==> config.mk <==
export PLATFORM = asap7
export DESIGN_NAME = multicycle_controller_flat
export DESIGN_NICKNAME = d
export VERILOG_FILES = /design/src/rtl/multicycle_controller_if.sv /design/src/rtl/multicycle_controller.sv /design/src/flat_wrapper.sv
export SDC_FILE = /design/constraint.sdc
export NUM_CORES = 1
export LEC_CHECK = 0
export BUFFER_PORTS_ARGS = -buffer_cell BUFx2_ASAP7_75t_R
export CAP_MARGIN = 20
export CORE_MARGIN = 0.75
export CORE_UTILIZATION = 30
export CORNER = TC
export DETAILED_ROUTE_END_ITERATION = 12
export HOLD_SLACK_MARGIN = 2.0
export PLACE_DENSITY = 0.48
export REMOVE_ABC_BUFFERS = 1
export SETUP_SLACK_MARGIN = 20.0
export SYNTH_ARGS = -nofsm -noshare
export SYNTH_HDL_FRONTEND = slang
export SYNTH_SLANG_ARGS = --single-unit
==> constraint.sdc <==
# times in ps, capacitances in fF
create_clock -name clk -period 340 [get_ports clk]
set_clock_uncertainty 15 [all_clocks]
set_input_delay 0 -clock clk [delete_from_list [all_inputs] [get_ports clk]]
set_output_delay 0 -clock clk [all_outputs]
set_load 0.5 [all_outputs]
==> src/rtl/multicycle_controller_if.sv <==
// multicycle_controller_if: control/status bundle between the multicycle controller and its datapath
interface multicycle_controller_if;
  logic [15:0] IRout;
  logic        zero;
  logic        mem_ready;
  logic [2:0]  Mux1_alu_B;
  logic [2:0]  Mux2_alu_A;
  logic [1:0]  Mux3_RF_wen;
  logic [1:0]  ALU_op;
  logic        CZen;
  logic        wIR;
  logic        wT1;
  logic        wtmpA;
  logic        memRead;
  logic        memWrite;
  logic        pc_inc;
  logic        pc_load;
  logic [2:0]  counter;
  logic        mem_timeout;
  modport master (
    input  IRout, zero, mem_ready,
    output Mux1_alu_B, Mux2_alu_A, Mux3_RF_wen, ALU_op, CZen, wIR, wT1, wtmpA,
           memRead, memWrite, pc_inc, pc_load, counter, mem_timeout
  );
  modport slave (
    output IRout, zero, mem_ready,
    input  Mux1_alu_B, Mux2_alu_A, Mux3_RF_wen, ALU_op, CZen, wIR, wT1, wtmpA,
           memRead, memWrite, pc_inc, pc_load, counter, mem_timeout
  );
endinterface

==> src/rtl/multicycle_controller.sv <==
// multicycle_controller: FSM sequencing one RISC instruction over several cycles
module multicycle_controller #(
  parameter int MEM_WAIT_MAX = 15
) (
  input logic                    clk,
  input logic                    reset,
  multicycle_controller_if.master bus
);
  localparam int WW = $clog2(MEM_WAIT_MAX + 1);
  typedef enum logic [3:0] {
    FETCH, DECODE, EXEC_R, EXEC_I, LHI, ADDR, MEM_RD, MEM_WR,
    MULTI_INIT, MULTI, MULTI_INC, BEQ, BR, JMP
  } state_t;
  state_t        state, state_n;
  logic [2:0]    counter, counter_n;
  logic [WW-1:0] wait_cnt;
  logic          timeout_r;
  logic [3:0]    op;
  logic          mask_bit, mem_state, to, rdy;
  logic [2:0]    a, b;
  logic [1:0]    rf, aop;
  logic          czen, wir, wt1, wta, mrd, mwr, pinc, pld;
  logic          unused;
  assign op       = bus.IRout[15:12];
  assign unused   = ^{bus.IRout[11:8], bus.IRout[1:0]};
  // LM/SM walk the mask from IR[7] down to IR[0]
  assign mask_bit  = bus.IRout[3'd7 - counter];
  assign mem_state = state == FETCH || state == MEM_RD || state == MEM_WR || (state == MULTI && mask_bit);
  assign to        = mem_state && wait_cnt == WW'(MEM_WAIT_MAX);
  assign rdy       = mem_state && !to && bus.mem_ready;
  always_ff @(posedge clk or posedge reset)
    if (reset) begin
      state     <= FETCH;
      counter   <= '0;
      wait_cnt  <= '0;
      timeout_r <= 1'b0;
    end else begin
      state     <= state_n;
      counter   <= counter_n;
      wait_cnt  <= (!mem_state || rdy || to) ? '0 : wait_cnt + WW'(1);
      timeout_r <= timeout_r | to;
    end
  always_comb begin
    state_n   = state;
    counter_n = counter;
    a         = '0;
    b         = '0;
    rf        = '0;
    aop       = '0;
    {czen, wir, wt1, wta, mrd, mwr, pinc, pld} = '0;
    case (state)
      FETCH: begin
        mrd     = !to;
        wir     = rdy;
        pinc    = rdy;
        state_n = rdy ? DECODE : FETCH;
      end
      DECODE: case (op)
        4'b0000, 4'b0010: state_n = EXEC_R;
        4'b0001:          state_n = EXEC_I;
        4'b0011:          state_n = LHI;
        4'b0100, 4'b0101: state_n = ADDR;
        4'b0110, 4'b0111: state_n = MULTI_INIT;
        4'b1000, 4'b1001: state_n = JMP;
        4'b1100:          state_n = BEQ;
        default:          state_n = FETCH;
      endcase
      EXEC_R: begin
        a       = 3'd5;
        b       = 3'd2;
        aop     = op == 4'b0010 ? 2'b01 : 2'b00;
        czen    = 1'b1;
        rf      = 2'd2;
        state_n = FETCH;
      end
      EXEC_I: begin
        a       = 3'd5;
        b       = 3'd3;
        czen    = 1'b1;
        rf      = 2'd1;
        state_n = FETCH;
      end
      LHI: begin
        a       = 3'd2;
        rf      = 2'd1;
        state_n = FETCH;
      end
      ADDR: begin
        a       = 3'd5;
        b       = 3'd3;
        wt1     = 1'b1;
        state_n = op[0] ? MEM_WR : MEM_RD;
      end
      MEM_RD: begin
        mrd     = !to;
        rf      = rdy ? 2'd1 : 2'd0;
        czen    = rdy;
        state_n = (rdy || to) ? FETCH : MEM_RD;
      end
      MEM_WR: begin
        mwr     = !to;
        state_n = (rdy || to) ? FETCH : MEM_WR;
      end
      MULTI_INIT: begin
        a         = 3'd5;
        wta       = 1'b1;
        counter_n = '0;
        state_n   = MULTI;
      end
      MULTI: begin
        mrd       = mask_bit && !op[0] && !to;
        mwr       = mask_bit && op[0] && !to;
        rf        = (rdy && !op[0]) ? 2'd3 : 2'd0;
        counter_n = mask_bit ? counter : counter + 3'd1;
        state_n   = to ? FETCH : mask_bit ? (rdy ? MULTI_INC : MULTI) : (counter == 3'd7 ? FETCH : MULTI);
      end
      MULTI_INC: begin
        a         = 3'd6;
        b         = 3'd1;
        wta       = 1'b1;
        counter_n = counter + 3'd1;
        state_n   = counter == 3'd7 ? FETCH : MULTI;
      end
      BEQ: begin
        a       = 3'd5;
        b       = 3'd2;
        aop     = 2'b10;
        state_n = bus.zero ? BR : FETCH;
      end
      BR: begin
        a       = 3'd3;
        pld     = 1'b1;
        state_n = FETCH;
      end
      JMP: begin
        a       = op[0] ? 3'd0 : 3'd4;
        b       = op[0] ? 3'd2 : 3'd0;
        rf      = 2'd1;
        pld     = 1'b1;
        state_n = FETCH;
      end
      default: state_n = FETCH;
    endcase
    // reset is asynchronous, so the strobes must drop without waiting for a clock
    if (reset) {a, b, rf, aop, czen, wir, wt1, wta, mrd, mwr, pinc, pld} = '0;
  end
  assign bus.Mux2_alu_A  = a;
  assign bus.Mux1_alu_B  = b;
  assign bus.Mux3_RF_wen = rf;
  assign bus.ALU_op      = aop;
  assign bus.CZen        = czen;
  assign bus.wIR         = wir;
  assign bus.wT1         = wt1;
  assign bus.wtmpA       = wta;
  assign bus.memRead     = mrd;
  assign bus.memWrite    = mwr;
  assign bus.pc_inc      = pinc;
  assign bus.pc_load     = pld;
  assign bus.counter     = counter;
  assign bus.mem_timeout = timeout_r;
endmodule

==> src/flat_wrapper.sv <==
// flat-port wrapper written by rule: the top's interface ports become plain ports
module multicycle_controller_flat 
#(
  parameter int MEM_WAIT_MAX = 15
)
  (clk, reset, bus_IRout, bus_zero, bus_mem_ready, bus_Mux1_alu_B, bus_Mux2_alu_A, bus_Mux3_RF_wen, bus_ALU_op, bus_CZen, bus_wIR, bus_wT1, bus_wtmpA, bus_memRead, bus_memWrite, bus_pc_inc, bus_pc_load, bus_counter, bus_mem_timeout);
  multicycle_controller_if bus_i ();
  input logic clk;
  input logic reset;
  input wire logic [$bits(bus_i.IRout)-1:0] bus_IRout;
  input wire logic [$bits(bus_i.zero)-1:0] bus_zero;
  input wire logic [$bits(bus_i.mem_ready)-1:0] bus_mem_ready;
  output wire logic [$bits(bus_i.Mux1_alu_B)-1:0] bus_Mux1_alu_B;
  output wire logic [$bits(bus_i.Mux2_alu_A)-1:0] bus_Mux2_alu_A;
  output wire logic [$bits(bus_i.Mux3_RF_wen)-1:0] bus_Mux3_RF_wen;
  output wire logic [$bits(bus_i.ALU_op)-1:0] bus_ALU_op;
  output wire logic [$bits(bus_i.CZen)-1:0] bus_CZen;
  output wire logic [$bits(bus_i.wIR)-1:0] bus_wIR;
  output wire logic [$bits(bus_i.wT1)-1:0] bus_wT1;
  output wire logic [$bits(bus_i.wtmpA)-1:0] bus_wtmpA;
  output wire logic [$bits(bus_i.memRead)-1:0] bus_memRead;
  output wire logic [$bits(bus_i.memWrite)-1:0] bus_memWrite;
  output wire logic [$bits(bus_i.pc_inc)-1:0] bus_pc_inc;
  output wire logic [$bits(bus_i.pc_load)-1:0] bus_pc_load;
  output wire logic [$bits(bus_i.counter)-1:0] bus_counter;
  output wire logic [$bits(bus_i.mem_timeout)-1:0] bus_mem_timeout;
  assign bus_i.IRout = bus_IRout;
  assign bus_i.zero = bus_zero;
  assign bus_i.mem_ready = bus_mem_ready;
  assign bus_Mux1_alu_B = bus_i.Mux1_alu_B;
  assign bus_Mux2_alu_A = bus_i.Mux2_alu_A;
  assign bus_Mux3_RF_wen = bus_i.Mux3_RF_wen;
  assign bus_ALU_op = bus_i.ALU_op;
  assign bus_CZen = bus_i.CZen;
  assign bus_wIR = bus_i.wIR;
  assign bus_wT1 = bus_i.wT1;
  assign bus_wtmpA = bus_i.wtmpA;
  assign bus_memRead = bus_i.memRead;
  assign bus_memWrite = bus_i.memWrite;
  assign bus_pc_inc = bus_i.pc_inc;
  assign bus_pc_load = bus_i.pc_load;
  assign bus_counter = bus_i.counter;
  assign bus_mem_timeout = bus_i.mem_timeout;
  multicycle_controller #(.MEM_WAIT_MAX(MEM_WAIT_MAX)) u_core (.clk(clk), .reset(reset), .bus(bus_i));
endmodule
==> metrics, run 1 <==
Hold WS=3.17 ps; vias in the first global route=1769; hold crit path type=input port to async pin; total of max-cap violations=0; area leader, netlist=DFFASRHQNx1; CP Launch Type=flop; H-tree Lvls=1; Root Buffer=BUFx2; Die Ht=9.68 um; Sequential Power Share=15.2%; yosys warns=1; Compound-Gate Fraction of Synth Area=29.1%; crit path DAT=311 ps; most frequent cells in the layout=40 x BUFx2, 30 x BUFx3, 17 x AND3x1; Register Area=4.55 um^2; Simple-Gate Fraction of Synth Area=35.5%; Synth area leaders=DFFASRHQNx1 23%, AND3x1 7.4%, AO21x1 6.1%; ys async rst share=100%; critical path's largest stage delay=79 ps; commonest non-fill, non-tap cell in the layout=BUFx2; Max clock buf depth=2; ys flop type=DFFASRHQNx1; sequential element share of the synthesized area=22.6%; Crit. End Element=primary output; post-DP HPWL=369 um; P_sw=0.193 mW; layout cell share with drive strength beyond 1=47.3%; fin area=26.8 um^2; largest family of logic cells by synthesized area=simple AND/OR/NAND/NOR gates; slowest CP cell=DFFASRHQNx1; Slew headroom=76.7%; setup tns final=0 ps; Int Pwr=0.260 mW; cells after synthesis=177; Ports=42; post-synthesis register bit count=12; Max VDD drop=2800 uV; gr ovfl total=0; ANT nets after route=0; kind of critical path=flop to primary output; crit-path max FO=6; cell area after synthesis=20.1 um^2; multi-input logic area=13.4 um^2; IO buf count=36; CORE AREA=66.0 um^2; global-route wire length before repair=800 um; xor/xnor share of the synthesized area=0.798%; Syn-to-layout area delta=33.4%; Initial DRC Count=34; Mean Syn Cell Area=0.114 um^2; RSZ-0062 raised after global routing=yes; post-synth cell types=35; Starting Density=30.4%; final hold violation count=0; DIE WIDTH=9.68 um; Required @ worst endpoint=325 ps; Clock Latency Late Sink=42 ps; Vias=1841; combinational power share=77.3%; CTS Buf Count=3; pwr dens=16900 nW/um^2; routed vias/inst=6.04; Num Clock Sinks=12; Slew Limit Fails=0; placed instance area=24.7 um^2; DRT Pass-1 Iters=2; global-route usage over all layers=6.81%; CP Cell Sequence=OR2x2, OAI21x1, AO222x2, OA31x2, NOR3x1, AO22x1, BUFx3; average routed wire per standard cell=1.59 um; DRC Markers=0; Fill cells=382; Sw Share=42.5%; Final setup violation count=0; Achievable Freq=3060 MHz; Adder-Cell Fraction of Synth Area=1.31%; fin crit period=326 ps; pin count of the biggest net entering global routing=14; Leakage=23.4 nW; Synth top area share=22.6%; std cell rows=30; status=finished, final reports clean; final wirelength=484 um; Clock power frac=7.4%; Nets=266; period utilisation layout=96.0%; Worst-path clk slew=23 ps; CTS tree=done; gpl congestion=0.545; Slew @ Worst Pin=74.7 ps; die area=93.8 um^2; antenna cell count=0
-- per-stage QoR --
stage / utilization, % / std cells / total power [mW] / setup WS (ps)
floorplan: - / 174 / 0.308 / 0.821
global placement: 37.3 / 281 / 0.387 / 35.4
detailed placement: 37.3 / 281 / 0.385 / 34.9
CTS: 40.2 / 302 / 0.449 / 15.6
global route: 40.6 / 305 / 0.475 / 2.34
finish: 40.6 / 305 / 0.453 / 13.6
-- cell type report --
type / count / area share (%)
Clock buffer: 4 / 1.47
Inverter: 17 / 2.99
Multi-Input combinational cell: 132 / 50.1
Sequential cell: 12 / 17.0
Tap cell: 60 / 6.53
Tie cell: 13 / 2.12
Timing Repair Buffer: 67 / 19.9
-- Yosys cell counts, types with 2 or more instances --
cell and number:
AND3x1 17, AO21x1 14, INVx1 14, AND2x2 12, DFFASRHQNx1 12, NAND2x1 11
NOR2x1 11, BUFx2 10, OA21x2 10, OR3x1 9, AND4x1 7, OAI21x1 6
AO32x1 4, OA211x2 4, OR2x2 4, AOI21x1 3, BUFx6f 3, OR4x1 3
AO22x1 2, INVx2 2, MAJx2 2, OA22x2 2, OA31x2 2, OR2x4 2
-- power groups by stage --
stage	Sequential [mW]	Combinational [mW]	Clock, mW
5_1_grt	0.0702	0.369	0.0359
2_1_floorplan	0.0984	0.210	0
6_report	0.0689	0.350	0.0337
3_5_place_dp	0.0778	0.307	0
3_3_place_gp	0.0778	0.309	0
4_1_cts	0.0689	0.346	0.0340
-- registers in the layout (all words and copies together), names as in the netlist --
name                    flops
u_core.wait_cnt             4
u_core.bus.counter          3
u_core.state                4
u_core.bus.mem_timeout      1
-- logic make-up (layout without fill, tap and decap cells) --
logic type	count (synthesis)	in the layout
other	2	13
flip-flops	12	12
XOR/XNOR	1	1
AND/OR/NAND/NOR	78	78
adder cells (fa/ha/maj)	2	2
buffers and inverters	31	88
AO/OA/AOI/OAI	51	51
-- critical path, delay by kind of cell, from the launching register on --
| family | cells | cell delay [ps] |
|---|---|---|
| buffers and inverters | 1 | 17 |
| AOI/OAI and AO/OA | 4 | 119 |
| DFF | 1 | 79 |
| and+or+nand+nor | 2 | 53 |
-- repair_timing --
| item | CTS | global route |
|---|---|---|
| endpoints found under the setup margin | 4 | 4 |
| pin swaps | 6 | 5 |
| resized for setup | 2 | 1 |
| gates cloned | 0 | 0 |
| hold buffers | 3 | 0 |
| setup buffers | 14 | 3 |
| endpoints found under the hold margin | 3 | 0 |
-- worst paths after layout --
path | end | start | depth (start not counted) | slack, ps
worst min register to register | u_core.bus.mem_timeout | u_core.bus.mem_timeout | 1 | 40
min in group clk | u_core.state[0] | bus_IRout[0] | 3 | 4
worst max register to register | u_core.state[0] | u_core.bus.counter[0] | 7 | 23
worst max-delay path | bus_Mux3_RF_wen[0] | u_core.bus.counter[0] | 7 | 14
max in group asynchronous | u_core.bus.mem_timeout | reset | 5 | 233
worst min-delay path | u_core.bus.counter[2] | reset | 4 | 3
-- layer usage --
layer / vias up / global-route usage, % / wire [um]
M6: 0 / 0 / 0
M3: 79 / 13.8 / 235
M1: 749 / - / -
M4: 23 / 0.947 / 24
M2: 990 / 15.8 / 207
M7: - / 0 / 0
M5: 0 / 2.40 / 16
Power figures use the tool's default switching activity.
==> run 2: changes to the inputs <==
--- a/config.mk
+++ b/config.mk
@@ -14,7 +14,6 @@
 export HOLD_SLACK_MARGIN = 2.0
 export PLACE_DENSITY = 0.48
 export REMOVE_ABC_BUFFERS = 1
-export SETUP_SLACK_MARGIN = 20.0
 export SYNTH_ARGS = -nofsm -noshare
 export SYNTH_HDL_FRONTEND = slang
 export SYNTH_SLANG_ARGS = --single-unit
==> run 2 against run 1 <==
Critical path depth did not move. Global-route usage fell by 0.12 points. Largest cell class unchanged. Core utilization is 0.46 points lower. Sequential cell count did not move. Worst hold slack got worse by 0.26 ps. Fmax down 0.89%. Final cell count decreased by 0.98%. Routed wire length stayed put.
==> metrics, run 2 (synthesis results as in run 1) <==
ANT nets after route=0 (unchanged); Clock Latency Late Sink=42 ps (about the same); Max clock buf depth=2 (unchanged); setup tns final=0 ps (unchanged); M3 WL=235 um (unchanged); final hold violation count=0 (unchanged); Vias=1830 (was 1841); Max VDD drop=2730 uV (was 2800 uV); H-tree Lvls=1 (unchanged); pwr dens=17000 nW/um^2 (was 16900 nW/um^2); Final setup violation count=0 (unchanged); Initial DRC Count=36 (was 34); RSZ-0062 raised after global routing=no (was yes); Crit. End Element=primary output (unchanged); WL M4=24 um (unchanged); Num Clock Sinks=12 (unchanged); global-route usage over all layers=6.69% (was 6.81%); crit path DAT=314 ps (was 311 ps); DIE WIDTH=9.68 um (unchanged); vias in the first global route=1702 (was 1769); largest registers=u_core.state x4, u_core.wait_cnt x4, u_core.bus.counter x3 (unchanged); pin count of the biggest net entering global routing=14 (unchanged); Ports=42 (unchanged); IO buf count=36 (unchanged); Starting Density=30.4% (unchanged); Slew @ Worst Pin=73.5 ps (was 74.7 ps); final wirelength=484 um (unchanged); Syn-to-layout area delta=31.9% (was 33.4%); antenna cell count=0 (unchanged); total of max-cap violations=0 (unchanged); Fill cells=386 (was 382); Hold WS=2.91 ps (was 3.17 ps); gpl congestion=0.545 (unchanged); Slew headroom=77.0% (was 76.7%); status=finished, final reports clean (unchanged); CP Launch Type=flop (unchanged); routed vias/inst=6.06 (was 6.04); pre-CTS WS=34.9 ps (unchanged); most frequent cells in the layout=42 x BUFx2, 25 x BUFx3, 17 x AND3x1 (was 40 x BUFx2, 30 x BUFx3, 17 x AND3x1); gr ovfl total=0 (unchanged); wire length on M2=207 um (unchanged); average routed wire per standard cell=1.60 um (was 1.59 um); Required @ worst endpoint=325 ps (about the same); period utilisation layout=96.9% (was 96.0%); crit-path max FO=4 (was 6); Achievable Freq=3040 MHz (was 3060 MHz); Die Ht=9.68 um (unchanged); final worst slack=10.6 ps (was 13.6 ps); DRC Markers=0 (unchanged); Nets=263 (was 266); global-route wire length before repair=780 um (was 800 um); CORE AREA=66.0 um^2 (unchanged); kind of critical path=flop to primary output (unchanged); CTS Buf Count=3 (unchanged); Power, Total=0.449 mW (was 0.453 mW); Post-CTS Resized=0 (was 2); Leakage=22.7 nW (was 23.4 nW); fin crit period=329 ps (was 326 ps); DRT Pass-1 Iters=2 (unchanged); Slew Limit Fails=0 (unchanged); Worst-path clk slew=23 ps (about the same); Root Buffer=BUFx2 (unchanged); layout cell share with drive strength beyond 1=46.3% (was 47.3%); commonest non-fill, non-tap cell in the layout=BUFx2 (unchanged); post-DP HPWL=369 um (unchanged); hold crit path type=input port to async pin (unchanged); std cell rows=30 (unchanged); CTS tree=done (unchanged); die area=93.8 um^2 (unchanged)
## run 2: worst paths after layout
| path | start | to | slack, ps | cells past startpoint |
|---|---|---|---|---|
| setup / recovery | u_core.wait_cnt[0] | bus_Mux3_RF_wen[0] | 11 | 7 |
| hold / removal | reset | u_core.bus.counter[2] | 3 | 4 |
| setup reg to reg | u_core.bus.counter[0] | u_core.state[0] | 21 | 7 |
| hold reg to reg | u_core.bus.mem_timeout | u_core.bus.mem_timeout | 40 | 1 |
| max in group asynchronous | reset | u_core.bus.mem_timeout | 234 | 5 |
| min in group clk | bus_IRout[0] | u_core.state[0] | 4 | 3 |
## run 2: per-stage QoR
step	std cells	instance area [um^2]	utilization (%)
finish	302	26.5	40.1
global route	302	26.5	40.1
CTS	293	25.7	38.9
detailed placement	281	24.7	37.3
global placement	281	24.7	37.3
floorplan	174	19.3	-
## run 2: layer usage
metal  part of all wire, %  global-route usage, %  vias up
M7                       0                      0        -
M6                       0                      0        0
M5                     3.3                   2.40        0
M4                     5.0                  0.947       23
M3                      49                   13.5       80
M2                      43                   15.5      984
M1                       -                      -      743
## run 2: worst max-delay path, stage by stage (launching register included)
cell and delay (ps):
DFFASRHQNx1 74, OR3x1 46, OR2x2 32, AND4x1 22
AND3x1 21, OR3x1 30, AO22x1 27, BUFx2 19
## run 2: timing repair
item,in CTS,in global routing
setup buffers,5,9
hold buffers,3,0
pin swaps,0,6
setup endpoints to repair,2,2
hold endpoints to repair,3,0
## run 2: final cells by class
type | instances | area (um^2) | area share [%]
inverter | 17 | 0.802 | 3.03
tap | 60 | 1.75 | 6.60
tie | 13 | 0.569 | 2.15
timing repair buffer | 64 | 5.03 | 19.0
sequential | 12 | 4.55 | 17.2
multi-input combinational | 132 | 13.4 | 50.6
clock buffer | 4 | 0.394 | 1.49
## run 2: where the power goes
group          leakage [nW]  switching [mW]  internal (mW)  total (mW)
Clock                 0.443          0.0150         0.0188      0.0338
Sequential             1.91          0.0146         0.0554      0.0700
Combinational          20.4           0.163          0.183       0.345
==> run 3: changes to the inputs <==
--- a/config.mk
+++ b/config.mk
@@ -5,6 +5,7 @@
 export SDC_FILE = /design/constraint.sdc
 export NUM_CORES = 1
 export LEC_CHECK = 0
+export ABC_AREA = 1
 export BUFFER_PORTS_ARGS = -buffer_cell BUFx2_ASAP7_75t_R
 export CAP_MARGIN = 20
 export CORE_MARGIN = 0.75
@@ -12,8 +13,9 @@
 export CORNER = TC
 export DETAILED_ROUTE_END_ITERATION = 12
 export HOLD_SLACK_MARGIN = 2.0
-export PLACE_DENSITY = 0.48
+export PLACE_DENSITY = 0.47
 export REMOVE_ABC_BUFFERS = 1
+export SLEW_MARGIN = 20
 export SYNTH_ARGS = -nofsm -noshare
 export SYNTH_HDL_FRONTEND = slang
 export SYNTH_SLANG_ARGS = --single-unit
==> run 3 against run 2 <==
The flow now finishes with violations (negative setup slack). Critical path depth rose by 3. Synthesized cell count rose by 14%. Global-route usage fell by 0.65 points.
==> metrics, run 3 <==
commonest non-fill, non-tap cell in the layout=BUFx2 (unchanged); Leakage=26.2 nW (was 22.7 nW); CTS tree=done (unchanged); Core Util, Final=42.0% (was 40.1%); post-DP HPWL=376 um (was 369 um); CORE AREA=70.5 um^2 (was 66.0 um^2); failing checks=negative setup slack; count leader, synth=INVx1 (was AND3x1); Nets=300 (was 263); H-tree Lvls=1 (unchanged); most frequent cells in the layout=37 x BUFx2, 31 x BUFx3, 29 x INVx1 (was 42 x BUFx2, 25 x BUFx3, 17 x AND3x1); pin count of the biggest net entering global routing=20 (was 14); kind of critical path=flop to primary output (unchanged); Die Ht=9.96 um (was 9.68 um); Syn-to-layout area delta=37.7% (was 31.9%); DRC Markers=0 (unchanged); IO buf count=36 (unchanged); uppermost routed layer=M5 (unchanged); total of max-cap violations=0 (unchanged); CP Launch Type=flop (unchanged); reg2reg start=u_core.bus.counter[0] (unchanged); Ports=42 (unchanged); die area=99.2 um^2 (was 93.8 um^2); hold crit path type=input port to flop (was input port to async pin); ys async rst share=100% (unchanged); Slew Limit Fails=0 (unchanged); post-synth cell types=29 (was 35); post-synthesis register bit count=12 (unchanged); ys flop type=DFFASRHQNx1 (unchanged); crit path DAT=327 ps (was 314 ps); Synth area leaders=DFFASRHQNx1 21%, NOR2x1 9.4%, NAND2x1 8.6% (was DFFASRHQNx1 23%, AND3x1 7.4%, AO21x1 6.1%); area leader, netlist=DFFASRHQNx1 (unchanged); final hold violation count=0 (unchanged); M3 WL=225 um (was 235 um); Clock Latency Late Sink=41 ps (was 42 ps); Worst-path clk slew=24 ps (was 23 ps); Required @ worst endpoint=325 ps (about the same); Starting Density=30.5% (was 30.4%); period utilisation layout=100% (was 96.9%); layout cell share with drive strength beyond 1=41.2% (was 46.3%); Worst R2R Path Depth=12 (was 7); DRT Pass-1 Iters=4 (was 2); hold path depth=5; Crit. End Element=primary output (unchanged); cells after synthesis=201 (was 177); std cell rows=31 (was 30); Vias=1824 (was 1830); Max clock buf depth=2 (unchanged); Mean Syn Cell Area=0.107 um^2 (was 0.114 um^2); Hold WS=3.13 ps (was 2.91 ps); pwr dens=15800 nW/um^2 (was 17000 nW/um^2); yosys warns=1 (unchanged); ANT nets after route=0 (unchanged); cell area after synthesis=21.5 um^2 (was 20.1 um^2); Achievable Freq=2930 MHz (was 3040 MHz); Synth top area share=21.2% (was 22.6%); Max VDD drop=2970 uV (was 2730 uV); final worst slack=-1.65 ps (was 10.6 ps); gpl congestion=0.572 (was 0.545); WL M4=32 um (was 24 um); crit-path max FO=5 (was 4); vias in the first global route=1843 (was 1702); RSZ-0062 raised after global routing=yes (was no); largest registers=u_core.state x4, u_core.wait_cnt x4, u_core.bus.counter x3 (unchanged); hold_sp=bus_IRout[15]; Root Buffer=BUFx2 (unchanged); fin crit period=342 ps (was 329 ps); global-route wire length before repair=780 um (unchanged); average routed wire per standard cell=1.37 um (was 1.60 um); sequential element share of the synthesized area=21.2% (was 22.6%); Num Clock Sinks=12 (unchanged); antenna cell count=0 (unchanged); Slew @ Worst Pin=71.5 ps (was 73.5 ps); Synth top cells by count=32 x INVx1, 23 x NOR2x1, 21 x NAND2x1 (was 17 x AND3x1, 14 x AO21x1, 14 x INVx1); routed vias/inst=5.35 (was 6.06); CTS Buf Count=3 (unchanged); gr ovfl total=0 (unchanged); wire length on M2=195 um (was 207 um); Initial DRC Count=32 (was 36); Hold Path End=u_core.state[2]; Final setup violation count=4 (was 0); capture point of the worst reg-to-reg path=u_core.bus.counter[2] (was u_core.state[0]); Slew headroom=77.7% (was 77.0%); final wirelength=467 um (was 484 um); r2r setup slk=10 ps (was 21 ps); global-route usage over all layers=6.05% (was 6.69%); status=complete, but fails checks (was finished, final reports clean); DIE WIDTH=9.96 um (was 9.68 um); pre-CTS WS=22.7 ps (was 34.9 ps)
[run 3: cell types whose count changed after synthesis, moves of 6 or more]
cell | before | now
AND4x1 | 7 | 1
INVx1 | 14 | 32
NAND2x1 | 11 | 21
BUFx2 | 10 | 3
OR3x1 | 9 | 3
NOR2x1 | 11 | 23
AOI21x1 | 3 | 15
OAI21x1 | 6 | 15
[run 3: report_power, final]
part           internal, mW  total (mW)  switching (mW)
sequential           0.0498      0.0645          0.0147
clock                0.0188      0.0329          0.0141
combinational         0.175       0.370           0.195
total                 0.244       0.467           0.223
[run 3: per-layer routing]
layer | global-route usage, % | up-vias
M1 | - | 780
M2 | 14.2 | 935
M3 | 12.1 | 82
M4 | 1.48 | 27
M5 | 1.46 | 0
M6 | 0 | 0
M7 | 0 | -
[run 3: worst max-delay path, cell delays in order (launching register included)]
cell,delay [ps]
DFFASRHQNx1,83
BUFx6f,32
OAI21x1,14
NOR2x1,16
OAI21x1,20
AOI21x1,18
BUFx3,21
BUFx3,20
AO21x1,21
OA21x2,24
BUFx3,17
[run 3: worst max path at each step]
stage / startpoint / to / slack, ps / depth (start not counted)
after floorplan: u_core.bus.counter[0] / u_core.state[0] / 5 / 9
after global placement: u_core.state[1] / bus_Mux3_RF_wen[0] / 24 / 9
after detailed placement: u_core.state[1] / bus_Mux3_RF_wen[1] / 23 / 9
after CTS: u_core.bus.counter[0] / bus_Mux3_RF_wen[1] / -7 / 10
after global routing: u_core.bus.counter[0] / bus_Mux3_RF_wen[0] / -21 / 10
final: u_core.bus.counter[0] / bus_memRead / -2 / 10
[run 3: cell type report]
class	instances	area (um^2)
timing repair buffer	69	5.77
fill	414	40.9
clock buffer	4	0.394
sequential	12	4.55
tie	13	0.569
inverter	39	1.92
multi-input combinational	142	14.6
tap	62	1.81
[run 3: metrics by stage]
stage,power (mW),instance area (um^2),setup TNS [ps],std cells
6_report,0.467,29.6,-4.94,341
2_1_floorplan,0.305,21.3,0,206
5_1_grt,0.491,29.6,-129,341
4_1_cts,0.452,29.0,-23.1,336
3_5_place_dp,0.371,26.6,0,313
3_3_place_gp,0.373,26.6,0,313
[run 3: repair_timing]
action	in CTS	in global routing
endpoints found under the hold margin	20	0
pin swaps	7	6
setup buffers	15	5
setup endpoints to repair	7	8
hold buffers	4	0
gates cloned	1	0
resized for setup	10	5
[run 3: cell families after synthesis]
| family | after synthesis | synth area share [%] |
|---|---|---|
| AND/OR/NAND/NOR | 91 | 40.8 |
| other | 2 | 0.407 |
| buffers and inverters | 45 | 11.7 |
| AO/OA/AOI/OAI | 51 | 25.9 |
| flip-flops | 12 | 21.2 |
